File: src/rtl/temp_avg_tenths_pkg.sv
// Shared types and constants for the temperature averaging / tenths-scaling path.
package temp_avg_tenths_pkg;

  localparam int TEMP_W    = 13;
  localparam int FRAC_BITS = 4;
  localparam int TENTHS_W  = 16;
  localparam int SCALE_MUL = 10;

  typedef enum logic [1:0] {
    IDLE,
    ACCUM,
    SCALE,
    PEND
  } state_t;

endpackage

File: src/rtl/temp_moving_avg.sv
// Moving average over 2^LOG2_N signed samples; the first sample prefills the window.
// Updates one cycle after upd; avg is combinational from the running sum (floors toward -inf).
module temp_moving_avg
  import temp_avg_tenths_pkg::*;
#(
  parameter int LOG2_N = 3
) (
  input  logic                     clk,
  input  logic                     reset,
  input  logic                     upd,
  input  logic signed [TEMP_W-1:0] sample,
  output logic signed [TEMP_W-1:0] avg,
  output logic                     filled
);

  localparam int N     = 1 << LOG2_N;
  localparam int IDX_W = (LOG2_N > 0) ? LOG2_N : 1;
  localparam int SUM_W = TEMP_W + LOG2_N;

  logic signed [TEMP_W-1:0] win [N];
  logic [IDX_W-1:0]         idx;
  logic signed [SUM_W-1:0]  sum;

  always_ff @(posedge clk or posedge reset) begin
    if (reset) begin
      for (int i = 0; i < N; i++) win[i] <= '0;
      idx    <= '0;
      sum    <= '0;
      filled <= 1'b0;
    end else if (upd) begin
      if (!filled) begin
        // Seed the whole window so the first result is the sample itself.
        for (int i = 0; i < N; i++) win[i] <= sample;
        sum    <= SUM_W'(sample) <<< LOG2_N;
        filled <= 1'b1;
      end else begin
        win[idx] <= sample;
        sum      <= sum - SUM_W'(win[idx]) + SUM_W'(sample);
        idx      <= (LOG2_N == 0) ? '0 : idx + IDX_W'(1);
      end
    end
  end

  // Taking the upper bits of the sum is the arithmetic shift right by LOG2_N.
  assign avg = sum[LOG2_N +: TEMP_W];

endmodule

File: src/rtl/temp_avg_tenths.sv
// Sensor sample capture, moving average, tenths-of-degree scaling and BCD trigger handshake.
// Trigger 3 cycles after the rdy_in edge; held in PEND while conv_idle is low (a newer sample replaces the result).
module temp_avg_tenths
  import temp_avg_tenths_pkg::*;
#(
  parameter int LOG2_N = 3,
  parameter bit ROUND  = 1'b1
) (
  input  logic                clk,
  input  logic                reset,
  input  logic [TEMP_W-1:0]   temp_in,
  input  logic                rdy_in,
  input  logic                err_in,
  input  logic                conv_idle,
  output logic                conv_trigger,
  output logic [TENTHS_W-1:0] tenths,
  output logic                negative,
  output logic                err_o,
  output logic                filled
);

  state_t state, state_nxt;

  logic                     rdy_d;
  logic                     cap_evt;
  logic                     accepting;
  logic                     take;
  logic                     upd;
  logic                     load;
  logic                     pending;
  logic signed [TEMP_W-1:0] sample_q;
  logic signed [TEMP_W-1:0] avg;
  logic [TEMP_W-1:0]        mag;
  logic [TENTHS_W-1:0]      t_scaled;
  logic [TENTHS_W-1:0]      tenths_nxt;
  logic                     neg_nxt;

  assign cap_evt   = rdy_in & ~rdy_d;
  assign accepting = (state == IDLE) || (state == PEND);
  assign take      = cap_evt & accepting & ~err_in;

  temp_moving_avg #(
    .LOG2_N(LOG2_N)
  ) u_avg (
    .clk   (clk),
    .reset (reset),
    .upd   (upd),
    .sample(sample_q),
    .avg   (avg),
    .filled(filled)
  );

  // |avg| * 10 / 16 with optional half-LSB rounding; |avg| tops out at 4096.
  assign mag        = avg[TEMP_W-1] ? -avg : avg;
  assign t_scaled   = TENTHS_W'(mag) * TENTHS_W'(SCALE_MUL)
                    + (ROUND ? TENTHS_W'(1 << (FRAC_BITS - 1)) : '0);
  assign tenths_nxt = t_scaled >> FRAC_BITS;
  assign neg_nxt    = avg[TEMP_W-1] && (tenths_nxt != '0);

  always_ff @(posedge clk or posedge reset) begin
    if (reset) begin
      state    <= IDLE;
      rdy_d    <= 1'b0;
      err_o    <= 1'b0;
      sample_q <= '0;
      tenths   <= '0;
      negative <= 1'b0;
      pending  <= 1'b0;
    end else begin
      state <= state_nxt;
      rdy_d <= rdy_in;
      if (cap_evt && accepting) err_o <= err_in;
      if (take) sample_q <= temp_in;
      if (load) begin
        tenths   <= tenths_nxt;
        negative <= neg_nxt;
        pending  <= 1'b1;
      end else if (conv_trigger) begin
        pending <= 1'b0;
      end
    end
  end

  always_comb begin
    state_nxt    = state;
    upd          = 1'b0;
    load         = 1'b0;
    conv_trigger = 1'b0;
    case (state)
      IDLE:  if (take) state_nxt = ACCUM;
      ACCUM: begin
        upd       = 1'b1;
        state_nxt = SCALE;
      end
      SCALE: begin
        load      = 1'b1;
        state_nxt = PEND;
      end
      PEND: begin
        // A fresh sample supersedes the unsent result rather than queueing a second trigger.
        if (take) begin
          state_nxt = ACCUM;
        end else if (conv_idle && pending) begin
          conv_trigger = 1'b1;
          state_nxt    = IDLE;
        end
      end
      default: state_nxt = IDLE;
    endcase
  end

  a_cap_state: assert property (@(posedge clk) disable iff (reset) cap_evt |-> accepting);

endmodule

File: config.mk
export PLATFORM = asap7
export DESIGN_NAME = temp_avg_tenths
export DESIGN_NICKNAME = d
export VERILOG_FILES = /design/src/rtl/temp_avg_tenths_pkg.sv /design/src/rtl/temp_moving_avg.sv /design/src/rtl/temp_avg_tenths.sv
export SDC_FILE = /design/constraint.sdc
export NUM_CORES = 1
export LEC_CHECK = 0
export BUFFER_PORTS_ARGS = -buffer_cell BUFx4_ASAP7_75t_R
export CAP_MARGIN = 40
export CELL_PAD_IN_SITES_DETAIL_PLACEMENT = 0
export CELL_PAD_IN_SITES_GLOBAL_PLACEMENT = 1
export CORE_ASPECT_RATIO = 1.4
export CORE_MARGIN = 1
export CORE_UTILIZATION = 46
export CORNER = BC
export CTS_CLUSTER_DIAMETER = 30
export CTS_CLUSTER_SIZE = 10
export DETAILED_ROUTE_END_ITERATION = 8
export GPL_ROUTABILITY_DRIVEN = 0
export PLACE_DENSITY = 0.88
export SLEW_MARGIN = 20
export SYNTH_ARGS = -nofsm -noshare
export SYNTH_HDL_FRONTEND = slang
export SYNTH_SLANG_ARGS = --single-unit
File: constraint.sdc
# times in ps, capacitances in fF
create_clock -name clk -period 470 [get_ports clk]
set_input_delay 70.5 -clock clk [delete_from_list [all_inputs] [get_ports clk]]
set_output_delay 70.5 -clock clk [all_outputs]
set_load 0.5 [all_outputs]
; ---- Word-level counts from Yosys, hierarchy flattened
; Cells that the tools add are included.
[classes]
n_addsub = 5
muxes = 20
multipliers = 1
reduce_logical = 10
eq_ne = 5
magnitude_cmp = 2
bitwise_logic = 6
[op_table]
columns = cell, count
row1 = $bwmux 104, 1
row2 = $mux 104, 1
row3 = $mux 13, 4
row4 = $bmux 13 s3, 1
row5 = $demux 13 s3, 1
row6 = $add 16x13->16, 1
row7 = $add 16x4->16 const B, 1
row8 = $mux 16, 1
row9 = $reduce_bool 16->1, 1
row10 = $sub 16x13->16, 1
row11 = $mul 13x3->15 const B, 1
row12 = $neg 13->13, 1
row13 = $pmux 2 s4, 1
row14 = $mux 1, 7
row15 = $mux 2, 3
row16 = $eq 2x2->1 const B, 2
row17 = $ge 4x4->1 const B, 1
row18 = $logic_and 1x1->1, 4
row19 = $lt 4x1->1 const B, 1
row20 = $not 3->4, 1
row21 = $reduce_and 2->1, 2
row22 = $add 3x1->3 const B, 1
row23 = $and 1x1->1, 3
row24 = $ne 3x2->1 const B, 1
row25 = other kinds (6), 7
[word_totals]
register_bits = 155
inputBits = 18

; ---- Depth between registers and ports, before layout
; Gate-level depths: netlist of run 1.
[logic_depth]
word_depth = 8
mapped_depth = 22
depth_no_buf = 20

; ---- Modules after synthesis
; From an unflattened synthesis of run 1, not the netlist that was laid out.
[unflattened]
cells_unflattened = 1209
hier_area_um2 = 158.937
[by_module_without_submodules]
columns = module, area_per_inst_um2, seq_area_each_um2, instances, cells_per_inst
row1 = temp_moving_avg, 112.193, 47.006, 1, 826
row2 = temp_avg_tenths, 46.743, 11.751, 1, 383

; ---- Worst setup path before layout of run 1
; No wires, ideal clock.
[synth_path]
path_kind = reg-to-reg
from = register u_avg.idx[0]
to = register u_avg.sum[15]
period_less_slack_ps = 522.2
setup_slack_ps = -52.2
arrival_time_ps = 507.4
path_stages_with_launch = 23
required_ps = 455.2
setup_ps = 14.8
cell_sequence = DFFASRHQNx1 BUFx2 BUFx2 BUFx2 AND2x2 AO21x1 OA211x2 AO21x1 FAx1 INVx1 FAx1 FAx1 INVx1 MAJx2 AO221x1 NAND2x1 OA21x2 AO222x2 AND5x1 OR5x1 XOR2x2 OR3x1 AND3x1
[synth_via]
elab_chain_len = 7
[synth_rtl]
columns = element, line_no
row1 = "start, declared", temp_moving_avg.sv:21  ; logic [IDX_W-1:0] idx;
row2 = "start signal, assigned", temp_moving_avg.sv:39  ; idx <= (LOG2_N == 0) ? '0 : idx + IDX_W'(1);
row3 = $not 3->4 (implied by the code), temp_moving_avg.sv:38  ; sum <= sum - SUM_W'(win[idx]) + SUM_W'(sample);
row4 = $bmux 13 s3, temp_moving_avg.sv:38
row5 = $mux 13 (implied by the code) (2 in a row), temp_moving_avg.sv:38
row6 = $sub 16x13->16, temp_moving_avg.sv:38
row7 = $add 16x13->16, temp_moving_avg.sv:38
row8 = $mux 16, temp_moving_avg.sv:31  ; if (!filled) begin
row9 = "end signal, assigned", temp_moving_avg.sv:34  ; sum <= SUM_W'(sample) <<< LOG2_N;
row10 = "end signal, assigned", temp_moving_avg.sv:38
row11 = "end, declared", temp_moving_avg.sv:22  ; logic signed [SUM_W-1:0] sum;
; Every way passes these cells. The select of a mux whose other input is x is not followed.
; A chain may end at the register's enable or synchronous reset.

; ---- Worst setup path in the final report of run 1
; Same ends and word-level chain as after synthesis.

==> results of run 1 <==
## critical path: stages, from the launching register on
cell         delay, ps
DFFASRHQNx1         45
BUFx6f              18
NAND2x1              6
OA211x2             27
INVx1                6
OA211x2             19
AO21x1              15
FAx1                37
INVx1               13
FAx1                29
FAx1                22
INVx1               13
MAJx2               19
AO221x1             20
NAND2x1             10
OR4x1               26
AO222x2             32
AND5x1              17
OR5x1               30
XOR2x2              27
OR3x1               13
AND3x1              17
## cells in the final DEF, fill, tap and decap left out, drive strengths merged, types with 2 or more instances in the layout
cell type,n
OA21,96
NAND2,123
OR3,47
OAI21,27
OA211,60
NOR2,13
AND3,54
OR5,3
BUF,137
AND4,9
AO31,3
OA222,2
AO21,82
MAJ,11
AND2,64
TIEHI,155
OAI22,2
AND5,9
NAND3,5
XOR2,15
AOI211,3
FA,18
OA22,2
OR4,8
OR2,28
AOI21,78
OA31,5
DFFASRHQN,155
XNOR2,53
INV,101
TIELO,4
## layer usage
| layer | share of wire | up-vias | GRT usage | wire length [um] |
|---|---|---|---|---|
| M1 | - | 4165 | - | - |
| M2 | 0.32 | 6338 | 0.186 | 1060 |
| M3 | 0.58 | 516 | 0.221 | 1900 |
| M4 | 0.064 | 58 | 0.0148 | 209 |
| M5 | 0.026 | 0 | 0.0278 | 84 |
| M6 | 0 | 0 | 0 | 0 |
| M7 | 0 | - | 0 | 0 |
## synth_stat cells (all sizes together) (5+ instances only)
cell and instances:
NAND3 5, AOI21 78, OA21 96, OR3 47
FA 18, NAND2 123, OA211 60, XOR2 15
XNOR2 53, NOR2 13, OA31 5, MAJ 11
OR2 28, INV 93, OR4 8, OAI21 27
DFFASRHQN 155, AO21 82, AND5 9, AND2 64
AND4 9, BUF 91, AND3 54
## stage by stage
| stage | instance area [sq um] | util | worst slack (ps) | hold WS (ps) |
|---|---|---|---|---|
| 2_1_floorplan | 167 | - | -25.0 | 36.9 |
| 3_3_place_gp | 173 | 0.504 | -8.37 | 38.1 |
| 3_5_place_dp | 174 | 0.506 | -13.4 | 38.5 |
| 4_1_cts | 182 | 0.530 | -18.5 | 13.0 |
| 5_1_grt | 183 | 0.532 | -24.0 | 12.4 |
| 6_report | 183 | 0.532 | -9.70 | 16.5 |
## logic make-up after synthesis
kind of cell / share of synthesized area
AO/OA/AOI/OAI: 0.252
XOR/XNOR: 0.0689
adder cells (fa/ha/maj): 0.0320
buffers and inverters: 0.0694
flip-flops: 0.368
other: 0.000548
AND/OR/NAND/NOR: 0.209
## area by class of cell
cell class	count	area, sq um	share of cell area
multi-input cells	826	89.8	0.492
flip-flops and latches	155	58.8	0.322
repair buffers	114	11.4	0.0622
tie cells	159	6.95	0.0381
clock buffers	23	6.27	0.0343
well taps	162	4.72	0.0259
inverters	93	4.11	0.0225
clock inverters	8	0.714	0.00391
## registers in the layout, summed over array words and instances (netlist names)
register	count
u_avg.idx	3
u_avg.sum	16
sample_q	13
rdy_d	1
err_o	1
negative	1
state	2
tenths	12
u_avg.filled	1
u_avg.win	104
pending	1
## final timing paths
path                         startpoint       endpoint  cells past startpoint
min                              rdy_in          rdy_d                      1
min in group asynchronous         reset      tenths[0]                      2
max reg2reg                u_avg.idx[0]  u_avg.sum[15]                     21
min reg2reg                u_avg.sum[1]   u_avg.sum[1]                      1
max                        u_avg.idx[0]  u_avg.sum[15]                     21
max in group asynchronous         reset  u_avg.win[32]                      4
## repair_timing
item,4_1_cts,5_1_grt
endpoints found under the hold margin,0,0
gates cloned,1,0
endpoints found under the setup margin,5,6
resized for setup,2,4
pin swaps,26,18
setup buffers,13,6
==> key figures, run 1 <==
Run status
  – Outcome: finished, violations left
  – Failing checks: negative setup slack

Route
  – Drt pass-1 iters: 4
  – DRC Markers: 0
  – Vias: 11,100
  – WL per Instance: 2.11 um
  – DRT antenna net count: 0
  – Initial drt markers: 245
  – Post-Route WL: 3260 um
  – Post-DR vias/cell: 7.19

Setup path
  – R2R Setup Slk: -10 ps
  – Crit path DAT: 523 ps
  – Worst-path maximum fanout: 7
  – CP Class: reg -> reg
  – Req. time, crit path: 513 ps
  – Setup crit start kind: flop
  – CP Capture Type: flop

Cells and area
  – Fillers: 1,779
  – Antenna Cells: 0
  – Final cell count without fillers: 1,540
  – Layout area overhead: 14.4%
  – Layout Nets: 1,402
  – Share of cells above drive strength 1: 0.354

Job
  – Max Cap Viol: 0

Timing
  – Final WS setup: -9.70 ps
  – Final Hold Viols: 0
  – Clk_skew: 5.86 ps
  – Min Clock Period, post-route: 480 ps
  – Final setup violation count: 5
  – Max-slew headroom: 0.533
  – Achievable Freq: 2080 MHz
  – Slew Viols, Final: 0
  – RSZ-0062 raised after global routing: true
  – Slew @ Worst Pin: 149 ps
  – Total negative slack: -28.8 ps
  – Final Cycle Share: 1.02

Logic synthesis
  – Register area share after synthesis: 0.368
  – Syn Inst Count: 1,167
  – Share of the synthesized area in the top cell type: 0.368
  – Yosys warning count: 1
  – Syn avg cell area: 0.137 sq um
  – Synth area leader: DFFASRHQNx1
  – Cell area after synthesis: 160 sq um
  – Synth async-reset ratio: 1.00
  – Top FF cell, synth: DFFASRHQNx1
  – Post-synth cell types: 46
  – Top post-synthesis cells by area: DFFASRHQNx1 (37%), NAND2x1 (6.7%), OA21x2 (6.1%)
  – Register bit count reported by yosys: 155

Global routing
  – First-pass GRT wire length: 5180 um
  – Vias in the first global route: 10,200
  – Congestion Overflow GR: 0
  – Global Route Usage Sum: 0.0935
  – Largest net degree at the start of global routing: 58

Clock network
  – CTS tree: done
  – Skew-Pair Late Insertion Delay: 61 ps
  – CTS sink count: 155
  – Hold_buf cts: 0
  – Clock root cell: BUFx8
  – CTS buffer count: 17
  – Maximum clock path buffer count: 2
  – H-tree Lvls: 4
  – Worst-path clk slew: 10 ps

Floorplanning
  – Core area: 344 sq um
  – Initial Util: 0.465
  – Floorplan die height: 24.0 um
  – Die X: 17.7 um
  – FP Rows: 81
  – Io pins: 38
  – Die ar.: 427 sq um

Placement
  – Dpl hpwl: 2420 um
  – Dpl cells: 1,490
  – Port Buffer Count: 33

Min path
  – Worst Hold Class: in -> reg
Power of run 1 is not shown: default switching activity piles up to over one toggle a cycle in this logic, so the estimate is an artifact.
==> inputs of run 2 (changes only) <==
--- a/config.mk
+++ b/config.mk
@@ -11,13 +11,15 @@
 export CELL_PAD_IN_SITES_GLOBAL_PLACEMENT = 1
 export CORE_ASPECT_RATIO = 1.4
 export CORE_MARGIN = 1
-export CORE_UTILIZATION = 46
+export CORE_UTILIZATION = 47
 export CORNER = BC
+export CTS_BUF_LIST = BUFx2_ASAP7_75t_R
 export CTS_CLUSTER_DIAMETER = 30
 export CTS_CLUSTER_SIZE = 10
 export DETAILED_ROUTE_END_ITERATION = 8
 export GPL_ROUTABILITY_DRIVEN = 0
-export PLACE_DENSITY = 0.88
+export PLACE_DENSITY = 0.9
+export REMOVE_ABC_BUFFERS = 1
 export SLEW_MARGIN = 20
 export SYNTH_ARGS = -nofsm -noshare
 export SYNTH_HDL_FRONTEND = slang
==> key figures, run 2 (synthesis results as in run 1) <==
Global routing
  – Global Route Usage Sum: 0.0977 (+0.00419)
  – M3 GRT Util: 0.233 (+0.0112)
  – Largest net degree at the start of global routing: 90 (+55%)
  – Vias in the first global route: 10,300 (+0.34%)
  – Congestion Overflow GR: 0 (unchanged)
  – First-pass GRT wire length: 5230 um (+0.83%)
  – Busiest layer in global routing: M3
  – GR M2 Demand/Resource: 0.200 (+0.0135)
  – M4 Resource Use GR: 0.0163 (+0.00144)

Run status
  – Failing checks: negative setup slack
  – Outcome: finished, violations left

Route
  – DRT antenna net count: 0 (unchanged)
  – WL per Instance: 2.14 um (+1.2%)
  – Drt pass-1 iters: 4 (unchanged)
  – DRC Markers: 0 (unchanged)
  – Post-DR vias/cell: 7.20 (+0.11%)
  – Initial drt markers: 207 (-16%)
  – Post-Route WL: 3290 um (+0.92%)
  – Vias: 11,100 (-0.15%)

Clock network
  – Worst-path clk slew: 30 ps (+20 ps)
  – CTS tree: done
  – Skew-Pair Late Insertion Delay: 64 ps (+3 ps)
  – Clock root cell: BUFx2
  – CTS buffer count: 17 (unchanged)
  – H-tree Lvls: 4 (unchanged)
  – CTS sink count: 155 (unchanged)
  – Maximum clock path buffer count: 2 (unchanged)

Floorplanning
  – Die X: 17.6 um (-0.95%)
  – Floorplan die height: 23.8 um (-0.99%)
  – Initial Util: 0.476 (+0.0107)
  – Core area: 336 sq um (-2.3%)
  – Die ar.: 419 sq um (-1.9%)
  – Io pins: 38 (unchanged)
  – FP Rows: 80 (-1.2%)

Cells and area
  – Largest regs: u_avg.win x104, u_avg.sum x16, sample_q x13
  – Layout Utilization: 0.529 (-0.00294)
  – Biggest register: u_avg.win
  – Layout Nets: 1,399 (-0.21%)
  – Share of cells above drive strength 1: 0.353 (-0.000939)
  – Commonest cells after routing, fill and taps aside: DFFASRHQNx1 (155), TIEHIx1 (155), NAND2x1 (122), OA21x2 (96), INVx1 (91)
  – Layout area overhead: 11.2%
  – Max reg flops: 104 (unchanged)
  – Antenna Cells: 0 (unchanged)
  – Fillers: 1,754 (-1.4%)

Timing
  – Total negative slack: -50.5 ps (-21.7 ps)
  – Final Cycle Share: 1.04 (+0.0243)
  – Min Clock Period, post-route: 491 ps (+11.4 ps)
  – WHS: 12.1 ps (-4.34 ps)
  – Final Hold Viols: 0 (unchanged)
  – Slew @ Worst Pin: 259 ps (+109 ps)
  – Final setup violation count: 4 (-1)
  – Achievable Freq: 2040 MHz (-2.3%)
  – Clk_skew: 5.94 ps (+0.0830 ps)
  – Max-slew headroom: 0.192 (-0.341)
  – Slew Viols, Final: 0 (unchanged)
  – RSZ-0062 raised after global routing: true
  – Final WS setup: -21.1 ps (-11.4 ps)

Setup path
  – Worst-path maximum fanout: 38 (+31)
  – CP Capture Type: flop
  – Crit Reg-Reg Startpoint: u_avg.idx[1]
  – CP Class: reg -> reg
  – Req. time, crit path: 520 ps (+7 ps)
  – Crit path DAT: 541 ps (+18 ps)
  – Setup crit start kind: flop
  – CP startpoint: u_avg.idx[1]

Placement
  – Setup WS pre-CTS: -11.8 ps (+1.61 ps)
  – Dpl hpwl: 2440 um (+0.91%)
  – Port Buffer Count: 33 (unchanged)

Min path
  – Worst Hold Class: in -> async

Job
  – Max Cap Viol: 0 (unchanged)
==> run 2: layout make-up <==
cell class | count | area, sq um | share of cell area
well taps | 160 | 4.67 | 0.0263
clock inverters | 11 | 0.860 | 0.00484
flip-flops and latches | 155 | 58.8 | 0.331
repair buffers | 111 | 10.9 | 0.0612
multi-input cells | 826 | 89.9 | 0.506
inverters | 93 | 4.11 | 0.0231
clock buffers | 21 | 1.53 | 0.00862
tie cells | 159 | 6.95 | 0.0392
==> run 2: per-stage QoR <==
stage	area, sq um	std cells
2_1_floorplan	160	1233
6_report	178	1536
4_1_cts	177	1532
5_1_grt	178	1536
3_3_place_gp	174	1494
3_5_place_dp	174	1495
==> run 2: worst max-delay path, stage by stage (launching register included) <==
cell,delay (ps)
DFFASRHQNx1,55
BUFx4,35
OA211x2,50
OR3x1,21
OA21x2,15
FAx1,53
BUFx3,24
INVx1,6
AO221x1,22
NAND2x1,10
OR4x1,26
AO222x2,32
AND5x1,17
OR5x1,30
XOR2x2,28
OR3x1,13
AND3x1,17
==> run 2: timing repair <==
action,CTS,global route
resized for setup,1,3
hold buffers,0,1
setup buffers,5,3
pin swaps,3,19
endpoints found under the hold margin,0,1
endpoints found under the setup margin,4,6
==> run 2: per-layer routing <==
layer  routed length (um)  vias up
M1                      -     4158
M2                   1030     6318
M3                   1940      537
M4                    249       47
M5                     67        0
M6                      0        0
M7                      0        -
==> run 2: worst paths after layout <==
check,cells past startpoint,to,slack [ps]
max reg2reg,16,u_avg.sum[15],-21
min in group clk,2,rdy_d,19
max,16,u_avg.sum[15],-21
min reg2reg,1,u_avg.sum[1],39
min,2,tenths[11],12
max in group asynchronous,3,u_avg.win[38],339
Power of run 2 is left out for the same reason.
==> inputs of run 3 (changes only) <==
--- a/config.mk
+++ b/config.mk
@@ -19,6 +19,7 @@
 export DETAILED_ROUTE_END_ITERATION = 8
 export GPL_ROUTABILITY_DRIVEN = 0
 export PLACE_DENSITY = 0.9
+export RECOVER_POWER = 25
 export REMOVE_ABC_BUFFERS = 1
 export SLEW_MARGIN = 20
 export SYNTH_ARGS = -nofsm -noshare
==> key figures, run 3 (synthesis results as in run 1) <==
Setup path
  – Req. time, crit path: 520 ps (about the same)
  – Critical path cell sequence: BUFx4 -> OA211x2 -> OR3x1 -> OA21x2 -> FAx1 -> BUFx3 -> INVx1 -> AO221x1 -> NAND2x1 -> OR4x1 -> AO222x2 -> AND5x1 -> OR5x1 -> XOR2x2 -> OR3x1 -> AND3x1
  – CP Capture Type: flop
  – Crit Reg-Reg Startpoint: u_avg.idx[1]
  – Crit path DAT: 539 ps (-2 ps)
  – Most used cell, CP: OR3x1
  – Setup crit start kind: flop
  – R2R Setup Slk: -20 ps (about the same)
  – Slowest-stage cell, CP: DFFASRHQNx1
  – Largest stage delay, worst path: 55 ps (about the same)
  – CP delay by family, top: simple AND/OR/NAND/NOR gates
  – R2R Path End: u_avg.sum[15]
  – Worst-path maximum fanout: 38 (unchanged)
  – R2R depth: 16 (unchanged)
  – CP Class: reg -> reg
  – WP buf/inv: 3 (unchanged)

Clock network
  – Clock root cell: BUFx2
  – H-tree Lvls: 4 (unchanged)
  – Worst-path clk slew: 30 ps (about the same)
  – CTS sink count: 155 (unchanged)
  – CTS tree: done
  – Skew-Pair Late Insertion Delay: 64 ps (about the same)
  – Maximum clock path buffer count: 2 (unchanged)
  – CTS buffer count: 17 (unchanged)

Floorplanning
  – Floorplan die height: 23.8 um (unchanged)
  – Die ar.: 419 sq um (unchanged)
  – Initial Util: 0.476 (unchanged)
  – Core area: 336 sq um (unchanged)
  – Io pins: 38 (unchanged)
  – FP Rows: 80 (unchanged)
  – Die X: 17.6 um (unchanged)

Timing
  – Max-slew headroom: -0.165 (-0.357)
  – Final Cycle Share: 1.04 (-0.00318)
  – Final Hold Viols: 0 (unchanged)
  – Slew @ Worst Pin: 373 ps (+114 ps)
  – Clk_skew: 6.07 ps (+0.123 ps)
  – Final setup violation count: 4 (unchanged)
  – Min Clock Period, post-route: 490 ps (-1.50 ps)
  – RSZ-0062 raised after global routing: true
  – Final WS setup: -19.6 ps (+1.50 ps)
  – Achievable Freq: 2040 MHz (+0.31%)
  – Slew Viols, Final: 59 (+59)

Route
  – Post-DR vias/cell: 7.22 (+0.31%)
  – Initial drt markers: 181 (-13%)
  – WL per Instance: 2.14 um (about the same)
  – DRT antenna net count: 0 (unchanged)
  – Post-Route WL: 3290 um (about the same)
  – Vias: 11,100 (+0.31%)
  – Drt pass-1 iters: 4 (unchanged)
  – DRC Markers: 0 (unchanged)

Cells and area
  – Max reg flops: 104 (unchanged)
  – Antenna Cells: 0 (unchanged)
  – Fillers: 1,759 (+0.29%)
  – Layout Nets: 1,399 (unchanged)
  – Layout area overhead: 11.0%
  – Biggest register: u_avg.win
  – Layout Utilization: 0.528 (-0.00109)
  – Largest regs: u_avg.win x104, u_avg.sum x16, sample_q x13
  – Share of cells above drive strength 1: 0.352 (-0.000727)
  – Register Area: 58.8 sq um (unchanged)
  – Commonest cells after routing, fill and taps aside: DFFASRHQNx1 (155), TIEHIx1 (155), NAND2x1 (122), OA21x2 (96), INVx1 (92)
  – Multi-input gate area: 89.9 sq um (unchanged)

Placement
  – Port Buffer Count: 33 (unchanged)
  – Dpl hpwl: 2440 um (unchanged)

Min path
  – Worst Hold Class: in -> reg
  – Hold path depth: 2
  – WHS Endpoint: rdy_d
  – Hold Crit Start: rdy_in

Job
  – Max Cap Viol: 0 (unchanged)

Global routing
  – Congestion Overflow GR: 0 (unchanged)
  – First-pass GRT wire length: 5230 um (unchanged)
  – Global Route Usage Sum: 0.0977 (unchanged)
  – Vias in the first global route: 10,300 (unchanged)
  – Largest net degree at the start of global routing: 90 (unchanged)

Run status
  – Failing checks: max-slew violations, negative setup slack
  – Outcome: finished, violations left
-- run 3: cell types whose count changed in the layout (fill, tap and decap cells not counted) --
cell / change
BUFx2: +3
BUFx16f: -1
BUFx3: -1
BUFx6f: -1
INVx1: +1
INVx3: -1
-- run 3: worst register-to-register path, stage delays in order, from the launching register on --
cell         delay (ps)
DFFASRHQNx1          55
BUFx4                36
OA211x2              71
OR3x1                22
OA21x2               15
FAx1                 53
BUFx3                24
INVx1                 7
AO221x1              22
NAND2x1              10
OR4x1                26
AO222x2              32
AND5x1               17
OR5x1                30
XOR2x2               28
OR3x1                13
AND3x1               17
-- run 3: worst max path at each step --
stage | slack, ps | to | from | depth (start not counted)
after floorplan | -212 | u_avg.sum[15] | u_avg.idx[0] | 15
after global placement | -8 | u_avg.sum[15] | u_avg.idx[1] | 21
after detailed placement | -12 | u_avg.sum[15] | u_avg.idx[1] | 21
after CTS | -16 | u_avg.sum[15] | u_avg.idx[1] | 18
after global routing | -25 | u_avg.sum[15] | u_avg.idx[1] | 21
final | -20 | u_avg.sum[15] | u_avg.idx[1] | 16
-- run 3: area by class of cell --
type,instances,share of cell area
multi-input combinational,826,0.507
sequential,155,0.331
timing repair buffer,111,0.0594
tie,159,0.0392
tap,160,0.0263
inverter,93,0.0230
clock buffer,21,0.00864
clock inverter,11,0.00485
-- run 3: timing repair --
item,4_1_cts,5_1_grt
gates resized for setup,1,3
pin swaps,3,19
setup buffers,5,3
setup endpoints to repair,4,6
hold buffers,0,1
endpoints found under the hold margin,0,1
-- run 3: metrics by stage --
stage / setup slack, ps / hold WS (ps) / std cells / setup TNS [ps] / instance area (sq um)
floorplan: -212 / 36.9 / 1233 / -2189 / 160
global placement: -8.05 / 38.2 / 1494 / -16.0 / 174
detailed placement: -11.8 / 38.5 / 1495 / -27.1 / 174
CTS: -16.1 / 3.74 / 1532 / -41.1 / 177
global route: -24.8 / 11.6 / 1536 / -69.4 / 177
finish: -19.6 / 19.7 / 1536 / -45.1 / 177
-- run 3: routing by layer --
layer	vias to the layer above	track usage	wire length, um
M2	6317	0.200	1040
M4	49	0.0163	252
M6	0	0	0
M5	0	0.0213	68
M7	-	0	0
M3	570	0.233	1930
M1	4158	-	-
Power of run 3 is left out for the same reason.
